===== config.mk =====
export PLATFORM = asap7
export DESIGN_NAME = reg_file_mw
export DESIGN_NICKNAME = d
export VERILOG_FILES = /design/src/rtl/reg_file_mw.sv
export SDC_FILE = /design/constraint.sdc
export NUM_CORES = 2
export LEC_CHECK = 0
export BUFFER_PORTS_ARGS = -buffer_cell BUFx2_ASAP7_75t_R
export CAP_MARGIN = 20
export CORE_ASPECT_RATIO = 0.5
export CORE_MARGIN = 2
export CORE_UTILIZATION = 65
export CORNER = WC
export DETAILED_ROUTE_END_ITERATION = 10
export MAX_ROUTING_LAYER = M5
export PLACE_DENSITY = 0.86
export SLEW_MARGIN = 0
export SYNTH_ARGS = -nofsm -noshare
export SYNTH_HDL_FRONTEND = slang
export SYNTH_SLANG_ARGS = --single-unit

===== constraint.sdc =====
# times in ps, capacitances in fF
create_clock -name clk -period 920 [get_ports clk]
set_input_delay 92 -clock clk [delete_from_list [all_inputs] [get_ports clk]]
set_output_delay 92 -clock clk [all_outputs]
set_load 0.5 [all_outputs]

===== src/rtl/reg_file_mw.sv =====
// -----------------------------------------------------------------------------
// reg_file_mw
//
// Pipeline register file with two write ports (dual-issue writeback), two
// combinational read ports (decode) and a sequential clear engine that zeroes
// every entry after reset before the file is released for use.
//
// Parameters
//   XLEN      data width of each register
//   AW        address width; depth NREGS = 2**AW
//   ZERO_REG  1: register 0 reads as zero and ignores writes
//             0: register 0 is an ordinary register
//
// Optional feature (compile-time macro REGFILE_BYPASS_EN)
//   defined   : a read whose address matches a write being accepted in the same
//               cycle returns the write data combinationally (port 1 over
//               port 0 over array contents)
//   undefined : reads return the array contents before the write edge
//
// Ports
//   clk        in   core clock, all state updates on the rising edge
//   rst        in   synchronous active-high reset, restarts the clear sequence
//   init_done  out  high once every entry has been cleared; writes accepted
//   we0/wa0/wd0 in  write port 0
//   we1/wa1/wd1 in  write port 1 (wins when both ports target one address)
//   ra1/rd1    in/out  read port A (combinational)
//   ra2/rd2    in/out  read port B (combinational)
//
// Handshake: there is none. Writes are fire-and-forget and only take effect
// while init_done is high; reads are valid only while init_done is high and
// return zero otherwise.
// -----------------------------------------------------------------------------
module reg_file_mw #(
    parameter int XLEN     = 32,
    parameter int AW       = 5,
    parameter int ZERO_REG = 1
) (
    input  logic            clk,
    input  logic            rst,
    output logic            init_done,
    input  logic            we0,
    input  logic [AW-1:0]   wa0,
    input  logic [XLEN-1:0] wd0,
    input  logic            we1,
    input  logic [AW-1:0]   wa1,
    input  logic [XLEN-1:0] wd1,
    input  logic [AW-1:0]   ra1,
    input  logic [AW-1:0]   ra2,
    output logic [XLEN-1:0] rd1,
    output logic [XLEN-1:0] rd2
);

    localparam int            NREGS    = 2 ** AW;
    localparam logic [AW-1:0] LAST_IDX = AW'(NREGS - 1);

    typedef enum logic {
        S_CLEAR = 1'b0,
        S_RUN   = 1'b1
    } state_t;

    state_t          state;
    state_t          state_next;
    logic [AW-1:0]   clr_cnt;
    logic [AW-1:0]   clr_cnt_next;

    logic [XLEN-1:0] regs [NREGS];

    logic            clear_active;
    logic            run_active;
    logic            wr0_ok;
    logic            wr1_ok;

    // ------------------------------------------------------------------
    // Clear-engine FSM: state register
    // ------------------------------------------------------------------
    always_ff @(posedge clk) begin
        if (rst) begin
            state   <= S_CLEAR;
            clr_cnt <= '0;
        end else begin
            state   <= state_next;
            clr_cnt <= clr_cnt_next;
        end
    end

    // ------------------------------------------------------------------
    // Clear-engine FSM: next state
    // ------------------------------------------------------------------
    always_comb begin
        state_next   = state;
        clr_cnt_next = clr_cnt;
        case (state)
            S_CLEAR: begin
                clr_cnt_next = clr_cnt + 1'b1;
                if (clr_cnt == LAST_IDX) begin
                    state_next = S_RUN;
                end
            end
            S_RUN: begin
                state_next = S_RUN;
            end
            default: begin
                state_next   = S_CLEAR;
                clr_cnt_next = '0;
            end
        endcase
    end

    // init_done comes straight from the state register, so it rises on the
    // edge that performs the last clear write and is glitch-free.
    assign init_done = (state == S_RUN);

    // The reset cycle itself must leave the array untouched, hence !rst here.
    assign clear_active = (state == S_CLEAR) && !rst;
    assign run_active   = (state == S_RUN)   && !rst;

    // Port 0 is suppressed when port 1 hits the same address so the array
    // sees a single well-defined write per entry per cycle.
    assign wr0_ok = run_active && we0
                 && !((ZERO_REG != 0) && (wa0 == '0))
                 && !(we1 && (wa1 == wa0));
    assign wr1_ok = run_active && we1
                 && !((ZERO_REG != 0) && (wa1 == '0));

    // ------------------------------------------------------------------
    // Storage array
    // ------------------------------------------------------------------
    always_ff @(posedge clk) begin
        if (clear_active) begin
            regs[clr_cnt] <= '0;
        end else begin
            if (wr0_ok) begin
                regs[wa0] <= wd0;
            end
            if (wr1_ok) begin
                regs[wa1] <= wd1;
            end
        end
    end

    // ------------------------------------------------------------------
    // Read path
    // ------------------------------------------------------------------
    // Shared by both read ports. Reads are masked until the clear sequence
    // completes so partially cleared or stale contents never leak out.
    function automatic logic [XLEN-1:0] read_port(input logic [AW-1:0] addr);
        logic [XLEN-1:0] val;
        val = '0;
        if (state != S_RUN) begin
            val = '0;
        end else if ((ZERO_REG != 0) && (addr == '0)) begin
            val = '0;
`ifdef REGFILE_BYPASS_EN
        end else if (run_active && we1 && (wa1 == addr)) begin
            val = wd1;
        end else if (run_active && we0 && (wa0 == addr)) begin
            val = wd0;
`endif
        end else begin
            val = regs[addr];
        end
        return val;
    endfunction

    always_comb begin
        rd1 = '0;
        rd2 = '0;
        rd1 = read_port(ra1);
        rd2 = read_port(ra2);
    end

endmodule


==> key figures <==
Status
  – Status: finished, violations left
  – Violated checks: slew limit

Cells and area
  – Multi-input gate area: between 600 and 700 um2
  – Filler cells: 8,489
  – Seq. cell area: 300 um2
  – Share of cells above drive strength 1: about a third
  – Number of diodes: 0
  – Area grow syn2layout: -0.318%
  – Fin area: approximately 1100 um2
  – # nets final: 9,104

Route
  – Pre-antenna DRT Iters: 8
  – Post-detailed-route DRC marker count: 0
  – DR WL/cell: 3.73 um
  – Final ANT Viol Nets: 0
  – Starting DRT DRC Count: ~3,500
  – Vias/cell: about 10
  – WL final: approximately 35 mm
  – Vias: ~95,000

Floorplanning
  – Initial Utilization: between 60 and 70%
  – Top-Level Pins: about 150
  – Core footprint: 1630 um2
  – Die Y: between 30 and 40 um
  – Die area: between 2000 and 2500 um2
  – Die W: between 60 and 70 um
  – Row cnt: ~110

Timing
  – Final Hold Viols: 0
  – Final setup violation count: 0
  – RSZ-0062 raised after global routing: false
  – Clk_skew: 15.4 ps
  – Hold WS: 15.0 ps
  – Setup TNS: 0 ps
  – Slew headroom: -6.34%
  – Fmax: approximately 1200 MHz
  – Max-slew violation total from the final report: 34
  – Minimum clock period: a little over 800 ps
  – Final Cycle Share: 89.6%
  – Worst Tran Pin Value: 340 ps

Global routing
  – Total track usage: roughly 26%
  – Largest net degree at the start of global routing: between 90 and 100
  – Total gr overflow: 0
  – Vias in the first global route: roughly 79,000
  – First-pass GRT wire length: about 50 mm

Synth
  – Synth Instances: 9,621
  – Ys async rst share: 0%
  – Yosys warnings: 1
  – #FFs+latches synth: around 1,000
  – Syn_area_per_cell: between 0.1 and 0.15 um2
  – Main synth FF type: DFFHQNx1
  – Seq/Total Area, Yosys: about 28%
  – Cell variety after synth: 41
  – Post-synth top area share: roughly 28%
  – Synth top area cells: DFFHQNx1 28%, AO21x1 14%, OA211x2 11%
  – Mapped Area: around 1100 um2
  – Largest area contributor in the netlist: DFFHQNx1
  – Syn_nets: a little under 10,000

Power
  – P_leak: between 10 and 15 uW
  – Power, Total: approximately 2400 uW
  – Peak supply drop: 1.81 mV
  – Pwr per Cell Area: 2240 nW/um2

Clock tree
  – Htree depth: 2
  – CTS resizes: 0
  – TritonCTS clock tree: built
  – Maximum clock path buffer count: 3
  – Clk Latency, worst-skew pair: between 100 and 150 ps
  – TritonCTS Sinks: roughly 1,000
  – CTS clk-pin slew, worst paths: between 20 and 25 ps
  – Cts bufs inserted: 52
  – CTS root buffer: BUFx16f

Worst setup path
  – Worst-path maximum fanout: 74
  – Class of the most critical setup path: reg -> reg
  – Critical Path AT: approximately 900 ps
  – Crit end category: flip-flop
  – Crit path launch type: flip-flop
  – CP required: roughly 1000 ps

Min path
  – Hold WC Path Type: in -> reg

Placed design
  – Cell Area, Placed: 1040 um2
  – IO buf count: about 150
  – Final GP Congestion: around 0.74
  – Dpl hpwl: about 23 mm

Flow run
  – Max-Cap Viols: 0
-- flip-flops by register name (all words and copies together), names as in the netlist --
signal,cells
regs,1024
init_done,1
clr_cnt,5
-- routing by layer --
metal | track usage (%) | routed length, um
M5 | 4.24 | 1430
M3 | 38.8 | 15900
M6 | - | 0
M7 | - | 0
M4 | 8.28 | 8630
M2 | 44.6 | 8960
-- cells in the final DEF (no fill, tap or decap), types with 9 or more instances in the layout --
master and instances:
BUFx10 9, OR2x2 40, AOI21x1 41, BUFx6f 54
BUFx24 53, BUFx5 71, AO21x1 1663, AND2x2 510
OA211x2 996, AO221x1 37, NAND2x2 10, INVx1 744
AND4x1 23, AO21x2 41, AND3x1 723, BUFx3 71
OA21x2 216, OA22x2 428, NAND2x1 858, NOR2x1 554
OR3x1 402, OAI21x1 12, OAI22x1 36, OA222x2 27
DFFHQNx1 1030, OR4x1 53, AO32x1 10, BUFx2 287
-- power by group --
part / switching [uW] / leakage (uW) / internal [uW]
sequential: 19.4 / 2.89 / 1080
combinational: 193 / 11.3 / 170
clock: 387 / 0.631 / 539
-- critical path, stage by stage (launching register included) --
cell and delay (ps):
DFFHQNx1 115, NOR2x1 62, AND3x1 50, OA31x2 112
BUFx5 106, BUFx5 110, AND3x1 70, AO21x1 26
AO21x1 29
-- Yosys cell counts (all sizes together) (216+ instances only) --
| cell | number |
|---|---|
| OR3 | 402 |
| NOR2 | 555 |
| OA21 | 216 |
| INV | 755 |
| DFFHQN | 1030 |
| OA22 | 428 |
| BUF | 1136 |
| AND3 | 723 |
| AND2 | 510 |
| AO21 | 1704 |
| OA211 | 996 |
| NAND2 | 868 |
-- worst paths after layout --
kind	slack (ps)	endpoint	from	depth (start not counted)
min	15	regs[1][31]	wd1[31]	2
max reg2reg	96	regs[4][24]	init_done	8
max	96	regs[4][24]	init_done	8
min reg2reg	81	regs[0][11]	regs[0][11]	1
-- timing repair --
action	in CTS	in global routing
endpoints found under the hold margin	1	0
setup buffers	0	0
hold buffers	2	0
-- metrics by stage --
| step | cells | util, % | setup WS (ps) |
|---|---|---|---|
| CTS | 9370 | 65.8 | 126 |
| finish | 9370 | 65.8 | 96.1 |
| global placement | 9277 | 64.0 | 145 |
| floorplan | 9621 | - | 304 |
| detailed placement | 9277 | 64.0 | 146 |
| global route | 9370 | 65.8 | 104 |
-- logic make-up (layout without fill, tap and decap cells) --
logic type,Yosys count,after routing,synth area share (%)
xor+xnor,5,5,0.0747
compound gates,3516,3516,34.9
simple gates,3179,3179,26.1
buf+inv,1891,1323,11.0
flops,1030,1030,28.0
-- cell type report --
class	count	share of cell area, %
Sequential cell	1030	28.0
Timing Repair Buffer	477	4.04
Inverter	755	3.12
Tap cell	317	0.863
Clock inverter	6	0.0681
Clock buffer	85	2.64
Multi-Input combinational cell	6700	61.2
Power figures use the tool's default switching activity.
